<file path="src/rtl/cpu_reg_pkg.sv">
// Shared register-file constants, types and round-robin helper
// for the CPU writeback path.
package cpu_reg_pkg;

    localparam int CPU_ADDR_WIDTH    = 4;
    localparam int CPU_DATA_WIDTH    = 16;
    localparam int CPU_REG_FILE_SIZE = 16;

    typedef logic [CPU_ADDR_WIDTH-1:0] reg_addr_t;
    typedef logic [CPU_DATA_WIDTH-1:0] reg_data_t;

    function automatic int unsigned rr_next(
        input int unsigned ptr,
        input int unsigned n
    );
        return (ptr + 1) % n;
    endfunction

endpackage

</file>
<file path="src/rtl/rr_arbiter.sv">
// Combinational round-robin arbiter: the first requester at or
// after ptr (with wrap) wins. The pointer itself lives with the caller.
module rr_arbiter #(
    parameter int N = 2,
    localparam int W = $clog2(N)
) (
    input  logic [N-1:0] req,
    input  logic [W-1:0] ptr,
    output logic [N-1:0] gnt,
    output logic [W-1:0] gnt_idx,
    output logic         any_gnt
);

    logic [W-1:0] cand;

    always_comb begin
        gnt     = '0;
        gnt_idx = '0;
        any_gnt = 1'b0;
        cand    = '0;
        for (int k = 0; k < N; k++) begin
            cand = W'((32'(ptr) + k) % N);
            if (!any_gnt && req[cand]) begin
                gnt[cand] = 1'b1;
                gnt_idx   = cand;
                any_gnt   = 1'b1;
            end
        end
    end

endmodule

</file>
<file path="src/rtl/reg_wb_arbiter.sv">
// Register-file write port owner: round-robin writeback arbitration,
// one-cycle registered write, and a busy scoreboard for RAW stalls.
module reg_wb_arbiter
    import cpu_reg_pkg::*;
#(
    parameter int ADDR_WIDTH    = CPU_ADDR_WIDTH,
    parameter int DATA_WIDTH    = CPU_DATA_WIDTH,
    parameter int REG_FILE_SIZE = CPU_REG_FILE_SIZE,
    parameter int NUM_REQ       = 2
) (
    input  logic                          clk,
    input  logic                          rst,
    input  logic [NUM_REQ-1:0]            req_valid,
    input  logic [NUM_REQ*ADDR_WIDTH-1:0] req_addr,
    input  logic [NUM_REQ*DATA_WIDTH-1:0] req_data,
    output logic [NUM_REQ-1:0]            req_ready,
    output logic [ADDR_WIDTH-1:0]         reg_w_addr,
    output logic [DATA_WIDTH-1:0]         reg_w_data,
    output logic                          reg_w_en,
    input  logic                          claim_en,
    input  logic [ADDR_WIDTH-1:0]         claim_addr,
    input  logic [ADDR_WIDTH-1:0]         rd_addr_1,
    input  logic [ADDR_WIDTH-1:0]         rd_addr_2,
    output logic                          rd_busy_1,
    output logic                          rd_busy_2,
    output logic [REG_FILE_SIZE-1:0]      busy,
    output logic                          err_oob
);

    localparam int PTR_W = $clog2(NUM_REQ);
    localparam logic [ADDR_WIDTH:0] RF_LIMIT =
        (ADDR_WIDTH+1)'(REG_FILE_SIZE);

    logic [PTR_W-1:0]         rr_ptr;
    logic [NUM_REQ-1:0]       gnt;
    logic [PTR_W-1:0]         gnt_idx;
    logic                     any_gnt;
    logic [ADDR_WIDTH-1:0]    win_addr;
    logic [DATA_WIDTH-1:0]    win_data;
    logic                     win_ok;
    logic [REG_FILE_SIZE-1:0] claim_mask;
    logic [REG_FILE_SIZE-1:0] clear_mask;

    rr_arbiter #(
        .N(NUM_REQ)
    ) u_arb (
        .req     (req_valid),
        .ptr     (rr_ptr),
        .gnt     (gnt),
        .gnt_idx (gnt_idx),
        .any_gnt (any_gnt)
    );

    assign req_ready = gnt;

    // Grant is one-hot, so an AND-OR mux selects the winner.
    always_comb begin
        win_addr = '0;
        win_data = '0;
        for (int i = 0; i < NUM_REQ; i++) begin
            if (gnt[i]) begin
                win_addr = win_addr | req_addr[i*ADDR_WIDTH +: ADDR_WIDTH];
                win_data = win_data | req_data[i*DATA_WIDTH +: DATA_WIDTH];
            end
        end
    end

    assign win_ok = {1'b0, win_addr} < RF_LIMIT;

    always_ff @(posedge clk or posedge rst) begin
        if (rst) begin
            reg_w_en   <= 1'b0;
            reg_w_addr <= '0;
            reg_w_data <= '0;
            err_oob    <= 1'b0;
            rr_ptr     <= '0;
        end else begin
            reg_w_en <= any_gnt && win_ok;
            err_oob  <= any_gnt && !win_ok;
            if (any_gnt) begin
                reg_w_addr <= win_addr;
                reg_w_data <= win_data;
                rr_ptr     <= PTR_W'(rr_next(32'(gnt_idx), NUM_REQ));
            end
        end
    end

    // Out-of-range addresses match no entry, so they are ignored for free.
    always_comb begin
        claim_mask = '0;
        clear_mask = '0;
        for (int i = 0; i < REG_FILE_SIZE; i++) begin
            claim_mask[i] = claim_en && (claim_addr == ADDR_WIDTH'(i));
            clear_mask[i] = reg_w_en && (reg_w_addr == ADDR_WIDTH'(i));
        end
    end

    // Set after clear: a claim in the write cycle keeps the entry busy.
    always_ff @(posedge clk or posedge rst) begin
        if (rst) begin
            busy <= '0;
        end else begin
            busy <= (busy & ~clear_mask) | claim_mask;
        end
    end

    always_comb begin
        rd_busy_1 = 1'b0;
        rd_busy_2 = 1'b0;
        for (int i = 0; i < REG_FILE_SIZE; i++) begin
            if (rd_addr_1 == ADDR_WIDTH'(i)) rd_busy_1 = busy[i];
            if (rd_addr_2 == ADDR_WIDTH'(i)) rd_busy_2 = busy[i];
        end
    end

endmodule

</file>
<file path="config.mk">
export PLATFORM = asap7
export DESIGN_NAME = reg_wb_arbiter
export DESIGN_NICKNAME = d
export VERILOG_FILES = /design/src/rtl/cpu_reg_pkg.sv /design/src/rtl/rr_arbiter.sv /design/src/rtl/reg_wb_arbiter.sv
export SDC_FILE = /design/constraint.sdc
export NUM_CORES = 1
export LEC_CHECK = 0
export BUFFER_PORTS_ARGS = -buffer_cell BUFx2_ASAP7_75t_R
export CAP_MARGIN = 20
export CORE_MARGIN = 1.5
export CORE_UTILIZATION = 45
export CORNER = TC
export DETAILED_ROUTE_END_ITERATION = 8
export PLACE_DENSITY = 0.76
export SYNTH_ARGS = -nofsm -noshare
export SYNTH_HDL_FRONTEND = slang
export SYNTH_SLANG_ARGS = --single-unit
</file>
<file path="constraint.sdc">
# times in ps, capacitances in fF
create_clock -name clk -period 290 [get_ports clk]
set_input_delay 72.5 -clock clk [delete_from_list [all_inputs] [get_ports clk]]
set_output_delay 72.5 -clock clk [all_outputs]
set_load 1 [all_outputs]
</file>
; Word-level counts from Yosys, hierarchy flattened
; Index checks and enable logic that the tools add are counted.
[totals]
output_inout_bits = 42
input_bits = 57
reg_bits = 38
wordCells = 167
[op_classes]
n_bitwise = 6
muxes = 50
n_reduce_logical = 40
eq_ne = 60
add_sub_neg = 2
n_lt_le_gt_ge = 4
[ops]
columns = op, n
row1 = == test 4 bit (second input constant), 32
row2 = == test 4 x 3 -> 1 bit (second input constant), 16
row3 = two-way mux 1 bit, 42
row4 = logical AND 1 bit, 35
row5 = == test 4 x 2 -> 1 bit (second input constant), 8
row6 = two-way mux 16 bit, 2
row7 = bitwise OR 16 bit, 2
row8 = bitwise AND 16 bit, 1
row9 = == test 4 x 1 -> 1 bit (second input constant), 4
row10 = zero test 4 bit, 4
row11 = inverter 16 bit, 1
row12 = two-way mux 4 bit, 2
row13 = less-than comparator 1 x 2 -> 1 bit (second input constant), 2
row14 = two-way mux 2 bit, 2
row15 = bitwise OR 4 bit, 1
row16 = adder 1 bit (second input constant), 2
row17 = demux 1 bit (select 1 bit), 2
row18 = greater-or-equal comparator 1 bit (second input constant), 2
row19 = bitwise OR 2 bit, 1
row20 = zero test 1 bit, 1

; Longest topological paths before layout
; Gate-level depths: netlist of run 1.
[logic_depth]
word_depth = 17
ltp_mapped = 6
depth_no_buf = 5

; By module
; From an unflattened synthesis of run 1, not the netlist that was laid out.
[unflattened]
hier_cells = 252
area_unflattened_um2 = 33.592
[modules_own_cells]
columns = mod, seq_area_each_um2, n_inst, area_per_inst_um2, cells_per_inst
row1 = reg_wb_arbiter, 14.405, 1, 33.126, 247
row2 = rr_arbiter, 0.000, 1, 0.467, 5

; Worst setup path after synthesis of run 1
; OpenSTA, ideal clock, no wires.
[synth_path]
kind = input -> output
start = input port rd_addr_2[0]
end = output port rd_busy_2
n_path_buf = 1
cell_stages = 6
setup_slack_ps = -5.8
required_ps = 217.5
arrival_time_ps = 223.3
path_cell_list = BUFx6f -> NAND2x1 -> OA211x2 -> OR3x1 -> AO32x1 -> OA211x2
[synth_between]
elab_chain_cells = 17
elab_cells_between_ends = 32
cone_classes = 15 x eq/ne / 16 x mux / 1 x reduce/logical
[synth_rtl]
columns = item, line_no
row1 = from (decl), reg_wb_arbiter.sv:23  ; input logic [ADDR_WIDTH-1:0] rd_addr_2,
row2 = zero test 4 bit, reg_wb_arbiter.sv:112  ; if (rd_addr_2 == ADDR_WIDTH'(i)) rd_busy_2 = busy[i];
row3 = two-way mux 1 bit (15 in series), reg_wb_arbiter.sv:112
row4 = two-way mux 1 bit (*), reg_wb_arbiter.sv:112
row5 = to (decl), reg_wb_arbiter.sv:25  ; output logic rd_busy_2,
; Every way passes the cells marked *; elsewhere a longest branch is shown, timed or not.

; Worst setup path in the final report of run 1
[layout_path]
start = register busy[5]
end = output port rd_busy_2
[layout_between]
elab_chain_cells = 11
[layout_rtl]
columns = item, line_no
row1 = from (decl), reg_wb_arbiter.sv:26  ; output logic [REG_FILE_SIZE-1:0] busy,
row2 = from (signal assigned), reg_wb_arbiter.sv:103  ; busy <= (busy & ~clear_mask) | claim_mask;
row3 = two-way mux 1 bit (11 in series), reg_wb_arbiter.sv:112
; Every way passes these cells.

==> out/summary.txt, run 1 <==
Post-synthesis cell type with the largest combined area: DFFASRHQNx1
Wire length on M2: 284 microns
Antenna cell count: 0
Global-route usage over all layers: 7.294%
Avg Synthesized Cell Area: 0.1225 sq um
Required time at the worst-slack endpoint: 218 ps
Leakage component of the power: 31.15 nW
Uppermost signal routing layer after detailed routing: M5
H-tree levels: 2
Portion of total power attributed to sequential cells: 38.2%
Synth Cell Area: 36.49 sq um
I/O pin count: 99
Horizontal die dimension: 12.01 microns
Maximum capacitance violations: 0
Final RePlAce weighted congestion: 0.5468
Worst-case hold slack: 25.49 ps
TritonCTS clock tree: done
Final core utilization: 62.12%
Sum of internal, switching and leakage power: 550.3 uW
Worst Slack Setup Final: -68.98 ps
CP max stage cell: DFFASRHQNx1
Clock period minus final worst setup slack: 359.0 ps
Number of warnings printed during yosys synthesis: 1
TritonRoute pass-1 iters: 3
Category of the critical setup timing path: flop to output pin
Type of the most critical hold path: input pin to flop
Biggest cell delay along the critical path: 72 ps
Routed length per placed instance: 1.757 microns
RSZ-0062 raised after global routing: yes
Global-route wire length before repair: 1421 microns
Headroom to the max-slew limit: 65.50%
Height of the die: 12.01 microns
Outcome: finished, violations left
Number of routed nets with antenna violations: 0
Crit start category: flop
Sum of net half-perimeters after detailed placement: 720.9 microns
NumNets Final: 495
Effective utilization at floorplan: 47.12%
Psw: 197.5 uW
Logic gate share of total power: 46.4%
CP Data Arrival Time: 286 ps
Endpoints failing hold: 0
Buffering stage count on the worst path with inverters included: 1
Max Clock Skew: 6.092 ps
Share of final-layout standard cells stronger than drive strength 1: 36.22%
Drt initial violations: 57
Register-to-Register Setup Slack: 66 ps
Clock Power Share: 15.4%
DP Worst Slack: -49.77 ps
IR Drop Worst-Case VDD: 2.948 mV
Failing checks: setup timing
Number of sinks driven by the clock tree: 38
Maximum number of pins on one net before global-route repair: 60
Total Die Area: 144.1 sq um
Fill cell instance count of the final layout: 455
Final critical-path share of the clock period: 123.8%
Vias post-DR: 3274
Final Routed Wirelength: 884 microns
Vias in the first global route: 3137
Share of total power consumed by net switching: 35.89%
Vias per inst: 6.509
FF+latch count, synth: 38
Internal power: 352.8 uW
Number of standard-cell rows in the floorplan: 32
Post-Synthesis Cells: 298
Worst path most repeated cell: OA211x2
Number of distinct standard cells referenced by the synthesized netlist: 25
TritonCTS Buffers: 5
Placed cell count: 488
Seq/Total Area, Yosys: 39.47%
# port buffers: 97
Actual slew at the worst max-slew pin: 110.4 ps
Overall overflow remaining after global route: 0
Non-filler cells, final: 503
Clock tree root driver cell: BUFx2
Total M4 wirelength after detailed routing: 128 microns
Clk pin slew, worst setup/hold paths: 36 ps
Maximum clock frequency: 2786 MHz
Final number of setup-violating endpoints: 2
Largest delay share family, worst path: compound AO/OA/AOI/OAI gates
Growth of design area from synthesis to finish: 31.84%
DRC errors left: 0
Max FO, Critical Path: 2
Cell-by-cell listing of the critical path: NAND2x1 -> OA211x2 -> OR3x1 -> AO32x1 -> OA211x2 -> BUFx3
Standard cell core area: 77.45 sq um
Sum of M3 wire segment lengths after detailed routing: 427 microns
P per Cell Area: 11440 mW/mm^2
Insertion delay of the later-clocked pin in the worst-skew pair: 55 ps
Kind of capture point of the worst setup path: output pin
Number of pins exceeding their max-slew limit in the final report: 0
Cell types with the largest area share after synthesis: DFFASRHQNx1 39%, AO21x1 11%, AO32x1 9.9%
CTS max path bufs: 2
Synth top area share: 39.47%
==> kinds of logic after synthesis <==
family                 synth area share [%]
and+or+nand+nor                       19.02
other                                0.2397
buffers and inverters                 12.27
AOI/OAI and AO/OA                     29.01
DFF                                   39.47
==> registers in the layout, summed over array words and instances, names as in the netlist <==
signal,count
busy,16
reg_w_data,16
reg_w_addr,4
reg_w_en,1
rr_ptr,1
==> metal layers <==
| layer | GRT usage, % | vias up |
|---|---|---|
| M1 | - | 1279 |
| M2 | 13.65 | 1730 |
| M3 | 14.96 | 221 |
| M4 | 4.568 | 44 |
| M5 | 2.528 | 0 |
| M6 | 0 | 0 |
| M7 | 0 | - |
==> worst reg2reg max path: stages, from the launching register on <==
cell and delay (ps):
DFFASRHQNx1 92, INVx2 26, OR3x1 39, OR3x1 32
AO32x1 30
==> cells in the mapped netlist (all sizes together) <==
library cell	number
INV	54
AO21	46
DFFASRHQN	38
AO32	31
BUF	25
NOR2	21
NAND2	20
OA211	15
OR3	12
OA21	6
OR5	6
AND2	4
AND3	4
OR4	4
OAI21	3
OR2	3
AND4	2
AOI21	2
TIEHI	1
TIELO	1
==> power groups by stage <==
stage	logic, mW	clock network, mW	registers [mW]
after global placement	0.239	0	0.219
after detailed placement	0.242	0	0.219
final	0.255	0.0849	0.210
after global routing	0.270	0.0901	0.213
after floorplan	0.159	0	0.211
after CTS	0.249	0.0853	0.213
==> worst paths after layout <==
path,start,cells past startpoint,endpoint
max,busy[5],6,rd_busy_2
min,req_valid[1],2,rr_ptr
max reg2reg,reg_w_addr[1],4,busy[9]
min reg2reg,busy[8],2,busy[8]
max in group asynchronous,rst,3,reg_w_en
min in group asynchronous,rst,3,reg_w_data[10]
==> final cells by class <==
cell class / count / area, sq um / area share (%)
Sequential cell: 38 / 14.41 / 29.94
Tie cell: 39 / 1.706 / 3.545
Multi-Input combinational cell: 179 / 17.58 / 36.55
Inverter: 54 / 2.377 / 4.939
Clock buffer: 6 / 0.5395 / 1.121
Tap cell: 64 / 1.866 / 3.879
Clock inverter: 2 / 0.1458 / 0.3030
Timing Repair Buffer: 121 / 9.492 / 19.73
==> metrics by stage <==
stage / cell area, sq um / setup TNS (ps)
final: 48.11 / -134.6
after global routing: 48.11 / -148.6
after CTS: 47.50 / -137.0
after detailed placement: 46.50 / -86.55
after global placement: 46.50 / -81.25
after floorplan: 38.26 / -3.358
==> what timing repair did <==
action / CTS / global route
hold buffers: 0 / 0
setup endpoints to repair: 4 / 6
pin swaps: 6 / 3
resized for setup: 3 / 2
endpoints found under the hold margin: 0 / 0
setup buffers: 2 / 5
==> placed cells by master, fill, tap and decap left out, drive strengths merged, types with 3 or more instances in the layout <==
| cell | n |
|---|---|
| AND2 | 4 |
| AND3 | 4 |
| AO21 | 46 |
| AO32 | 31 |
| BUF | 127 |
| DFFASRHQN | 38 |
| INV | 56 |
| NAND2 | 20 |
| NOR2 | 21 |
| OA21 | 6 |
| OA211 | 15 |
| OAI21 | 3 |
| OR2 | 3 |
| OR3 | 12 |
| OR4 | 4 |
| OR5 | 6 |
| TIEHI | 38 |
Power figures use the tool's default switching activity.
==> inputs of run 2 (changes only) <==
--- a/constraint.sdc
+++ b/constraint.sdc
@@ -4,2 +4,2 @@
 set_output_delay 72.5 -clock clk [all_outputs]
-set_load 1 [all_outputs]
+set_load 5 [all_outputs]
==> out/summary.txt, run 2 (synthesis results as in run 1) <==
Outcome: finished, violations left
Failing checks: setup timing
CP Data Arrival Time: 289 ps (+3 ps)
Standard cell core area: 77.45 sq um (unchanged)
TNS Setup: -143.2 ps (-8.617 ps)
Critical Path Sink: rd_busy_2
Vias post-DR: 3251 (-0.70%)
Global-route wire length before repair: 1421 microns (unchanged)
Max FO, Critical Path: 3 (+1)
Final number of setup-violating endpoints: 2 (unchanged)
Actual slew at the worst max-slew pin: 113.1 ps (+2.647 ps)
Category of the critical setup timing path: flop to output pin
Endpoints failing hold: 0 (unchanged)
Most frequent cells in the layout: 99 x BUFx2, 53 x INVx1, 46 x AO21x1, 38 x DFFASRHQNx1, 38 x TIEHIx1
Most frequent standard cell in the layout excluding fill and tap cells: BUFx2
Horizontal die dimension: 12.01 microns (unchanged)
Kind of capture point of the worst setup path: output pin
Final RePlAce weighted congestion: 0.5524 (+1.0%)
Crit start category: flop
Clk pin slew, worst setup/hold paths: 37 ps (about the same)
Vias per inst: 6.412 (-1.5%)
Global-route usage over all layers: 7.276% (-0.018 points)
Number of routed nets with antenna violations: 0 (unchanged)
Capture instance of the worst register-to-register path: busy[9]
RSZ-0062 raised after global routing: yes
TritonCTS Buffers: 5 (unchanged)
# port buffers: 97 (unchanged)
Worst Slack Setup Final: -71.78 ps (-2.804 ps)
Placed standard-cell area: 46.86 sq um (+0.78%)
Growth of design area from synthesis to finish: 32.56%
P per Cell Area: 12790 mW/mm^2 (+12%)
Type of the most critical hold path: input pin to flop
Number of standard-cell rows in the floorplan: 32 (unchanged)
I/O pin count: 99 (unchanged)
Share of final-layout standard cells stronger than drive strength 1: 36.79% (+0.58 points)
Vias in the first global route: 3043 (-3.0%)
Maximum number of pins on one net before global-route repair: 51 (-15%)
Total Die Area: 144.1 sq um (unchanged)
TritonCTS clock tree: done
Number of sinks driven by the clock tree: 38 (unchanged)
NumNets Final: 499 (+0.81%)
Maximum clock frequency: 2764 MHz (-0.77%)
Effective utilization at floorplan: 47.12% (unchanged)
FF-to-FF path depth: 4 (unchanged)
Hold-fix buffers, CTS: 0 (unchanged)
Leakage component of the power: 31.51 nW (+1.1%)
Launching instance or port of the critical path: busy[5]
Antenna cell count: 0 (unchanged)
Final Routed Wirelength: 888 microns (+0.45%)
TritonRoute pass-1 iters: 2 (-1)
IR Drop Worst-Case VDD: 3.466 mV (+18%)
Drt initial violations: 111 (+95%)
Clock tree root driver cell: BUFx2
CTS max path bufs: 2 (unchanged)
Height of the die: 12.01 microns (unchanged)
Routed length per placed instance: 1.751 microns (-0.34%)
Required time at the worst-slack endpoint: 218 ps (about the same)
Top Registers: busy: 16 flops, reg_w_data: 16 flops, reg_w_addr: 4 flops
Worst r2r src: reg_w_addr[1]
Headroom to the max-slew limit: 64.67% (-0.83 points)
Insertion delay of the later-clocked pin in the worst-skew pair: 54 ps (about the same)
Placed cell count: 492 (+0.82%)
Sum of net half-perimeters after detailed placement: 719.7 microns (-0.17%)
Non-filler cells, final: 507 (+0.80%)
Number of pins exceeding their max-slew limit in the final report: 0 (unchanged)
H-tree levels: 2 (unchanged)
Finished Cell Area: 48.38 sq um (+0.55%)
Clock period minus final worst setup slack: 361.8 ps (+2.804 ps)
Maximum capacitance violations: 0 (unchanged)
Final critical-path share of the clock period: 124.8% (+0.97 points)
DRC errors left: 0 (unchanged)
Overall overflow remaining after global route: 0 (unchanged)
Max Clock Skew: 5.965 ps (-0.1269 ps)
Register-to-Register Setup Slack: 67 ps (about the same)
run 2: cell count changes in the layout (fill, tap and decap cells not counted):
cell     change
BUFx12f      -1
BUFx2        -1
BUFx3        +4
BUFx6f       +2
NAND2x1      +1
NAND2x2      -1
OR3x1        -1
OR3x2        +1
run 2: per-stage QoR:
| stage | utilization, % | hold slack, ps | power [mW] | worst slack, ps |
|---|---|---|---|---|
| after floorplan | - | 66.66 | 0.4303 | -13.42 |
| after global placement | 60.50 | 77.26 | 0.5272 | -54.24 |
| after detailed placement | 60.50 | 76.77 | 0.5300 | -55.72 |
| after CTS | 61.99 | 24.67 | 0.6178 | -72.06 |
| after global routing | 62.46 | 21.02 | 0.6415 | -81.02 |
| final | 62.46 | 24.74 | 0.6187 | -71.78 |
run 2: how the worst min path moves through the flow:
stage,from,end,cells after the start
2_1_floorplan,busy[4],busy[4],2
3_3_place_gp,busy[2],busy[2],2
3_5_place_dp,busy[2],busy[2],2
4_1_cts,req_valid[1],rr_ptr,2
5_1_grt,req_valid[1],rr_ptr,2
6_report,req_valid[1],rr_ptr,2
run 2: worst max-delay path, cell delays in order (launching register included):
cell and delay [ps]:
DFFASRHQNx1 74, NAND2x1 12, OA211x2 36, OR3x1 28, AO32x1 29, OA211x2 37
BUFx6f 21
run 2: timing repair:
| action | 4_1_cts | 5_1_grt |
|---|---|---|
| resized for setup | 7 | 1 |
| cloned | 0 | 0 |
| endpoints found under the setup margin | 4 | 6 |
| setup buffers | 3 | 4 |
| pin swaps | 7 | 2 |
run 2: cell type report:
cell class / instances / area [sq um]
flip-flops and latches: 38 / 14.41
repair buffers: 125 / 9.798
multi-input cells: 179 / 17.54
inverters: 54 / 2.377
fillers: 473 / 29.07
clock buffers: 6 / 0.5395
clock inverters: 2 / 0.1458
well taps: 64 / 1.866
tie cells: 39 / 1.706
run 2: routing by layer:
metal	up-vias	routed length (microns)	GRT usage, %
M1	1287	-	-
M2	1669	297	14.25
M3	254	423	14.65
M4	41	121	4.297
M5	0	45	2.445
M6	0	0	0
M7	-	0	0
run 2: power breakdown:
part           total (mW)  switching (mW)  internal [mW]
Sequential          0.209          0.0278          0.181
Clock              0.0850          0.0530         0.0320
Combinational       0.324           0.178          0.146
==> inputs of run 3 (changes only) <==
Settings changed: ABC_CLOCK_PERIOD_IN_PS set to 290, CORE_ASPECT_RATIO set to 0.7.
==> out/summary.txt, run 3 (synthesis results as in run 1) <==
Number of sinks driven by the clock tree: 38 (unchanged)
Worst-case hold slack: 29.63 ps (+4.891 ps)
Insertion delay of the later-clocked pin in the worst-skew pair: 55 ps (+2 ps)
Endpoints failing hold: 0 (unchanged)
Overall overflow remaining after global route: 0 (unchanged)
Final critical-path share of the clock period: 126.9% (+2.1 points)
TritonCTS Buffers: 5 (unchanged)
Most frequent standard cell in the layout excluding fill and tap cells: BUFx2
IR Drop Worst-Case VDD: 5.629 mV (+62%)
Clock period minus final worst setup slack: 367.9 ps (+6.157 ps)
Height of the die: 10.53 microns (-12%)
Standard cell core area: 78.34 sq um (+1.1%)
M3 usage: 14.21% (-0.44 points)
CTS max path bufs: 2 (unchanged)
Most congested layer reported by global routing: M2
Required time at the worst-slack endpoint: 218 ps (about the same)
Horizontal die dimension: 13.76 microns (+15%)
H-tree levels: 2 (unchanged)
Worst Slack Setup Final: -77.94 ps (-6.157 ps)
Actual slew at the worst max-slew pin: 122.3 ps (+9.208 ps)
Crit start category: flop
Kind of capture point of the worst setup path: output pin
Global-route wire length before repair: 1495 microns (+5.2%)
Failing checks: setup timing
Sum of net half-perimeters after detailed placement: 776.7 microns (+7.9%)
Top Registers: busy: 16 flops, reg_w_data: 16 flops, reg_w_addr: 4 flops
Max Clock Skew: 3.839 ps (-2.126 ps)
Effective utilization at floorplan: 46.59% (-0.53 points)
Global routing usage on M2: 17.49% (+3.2 points)
Outcome: finished, violations left
Maximum capacitance violations: 0 (unchanged)
Most frequent cells in the layout: 95 x BUFx2, 53 x INVx1, 46 x AO21x1, 38 x DFFASRHQNx1, 38 x TIEHIx1
M4 Track Usage GR: 3.793% (-0.50 points)
I/O pin count: 99 (unchanged)
TritonCTS clock tree: done
RSZ-0062 raised after global routing: yes
Headroom to the max-slew limit: 61.79% (-2.9 points)
Number of standard-cell rows in the floorplan: 27 (-16%)
Type of the most critical hold path: input pin to flop
Number of pins exceeding their max-slew limit in the final report: 0 (unchanged)
Number of routed nets with antenna violations: 0 (unchanged)
Maximum clock frequency: 2718 MHz (-1.7%)
Final core utilization: 60.95% (-1.5 points)
Maximum number of pins on one net before global-route repair: 58 (+14%)
Placed standard-cell area: 46.83 sq um (about the same)
Final number of setup-violating endpoints: 2 (unchanged)
Max FO, Critical Path: 3 (unchanged)
FF-to-FF path depth: 4 (unchanged)
Routed length per placed instance: 1.967 microns (+12%)
TNS Setup: -153.8 ps (-10.59 ps)
# port buffers: 97 (unchanged)
Drt initial violations: 98 (-12%)
TritonRoute pass-1 iters: 4 (+2)
P per Cell Area: 13200 mW/mm^2 (+3.2%)
Hold Crit Depth: 2 (unchanged)
Total Die Area: 145.0 sq um (+0.60%)
Clk pin slew, worst setup/hold paths: 22 ps (-16 ps)
NumNets Final: 496 (-0.60%)
Hold-fix buffers, CTS: 0 (unchanged)
Final RePlAce weighted congestion: 0.5712 (+3.4%)
Vias in the first global route: 3075 (+1.1%)
Global-route usage over all layers: 7.906% (+0.63 points)
Final Routed Wirelength: 968 microns (+9.0%)
Finished Cell Area: 47.75 sq um (-1.3%)
Growth of design area from synthesis to finish: 30.84%
DRC errors left: 0 (unchanged)
Vias post-DR: 3397 (+4.5%)
CP Data Arrival Time: 295 ps (+6 ps)
Share of final-layout standard cells stronger than drive strength 1: 36.07% (-0.72 points)
Antenna cell count: 0 (unchanged)
Category of the critical setup timing path: flop to output pin
Vias per inst: 6.904 (+7.7%)
Leakage component of the power: 31.16 nW (-1.1%)
Clock tree root driver cell: BUFx4
run 3: metal layers:
layer	up-vias	routed length, microns
M7	-	0
M3	313	420
M6	0	1
M5	3	73
M4	73	133
M1	1279	-
M2	1729	340
run 3: area by class of cell:
| cell class | instances | area [sq um] |
|---|---|---|
| tie cells | 39 | 1.706 |
| inverters | 54 | 2.377 |
| multi-input cells | 179 | 17.54 |
| well taps | 54 | 1.575 |
| repair buffers | 122 | 9.462 |
| flip-flops and latches | 38 | 14.41 |
| fillers | 465 | 30.59 |
| clock buffers | 6 | 0.6853 |
run 3: worst max-delay path, stage by stage (launching register included):
cell and delay (ps):
DFFASRHQNx1 73, BUFx3 26, NAND2x1 7, OA211x2 36, OR3x1 27, AND3x1 16
OR3x2 33, BUFx6f 20
run 3: what timing repair did:
| item | 4_1_cts | 5_1_grt |
|---|---|---|
| pin swaps | 9 | 3 |
| cloned | 0 | 0 |
| resized for setup | 6 | 0 |
| setup buffers | 0 | 1 |
| setup endpoints to repair | 2 | 2 |
run 3: worst paths after layout:
kind                       slack, ps        endpoint    startpoint
setup / recovery                 -78       rd_busy_1       busy[1]
hold / removal                    30          rr_ptr  req_valid[1]
setup reg to reg                  84  reg_w_data[13]        rr_ptr
hold reg to reg                   72         busy[8]       busy[8]
max in group asynchronous        204        busy[12]           rst
min in group asynchronous         51         busy[2]           rst
run 3: power by group:
part,total [mW],internal (mW),switching [mW]
sequential,0.212,0.182,0.0296
combinational,0.329,0.147,0.181
clock,0.0899,0.0428,0.0471
total,0.630,0.372,0.258
run 3: through the flow:
| stage | cells | setup slack (ps) | power [mW] |
|---|---|---|---|
| after floorplan | 335 | -13.42 | 0.4303 |
| after global routing | 492 | -85.79 | 0.6531 |
| after CTS | 491 | -76.21 | 0.6298 |
| final | 492 | -77.94 | 0.6304 |
| after global placement | 485 | -51.80 | 0.5372 |
| after detailed placement | 485 | -53.78 | 0.5402 |
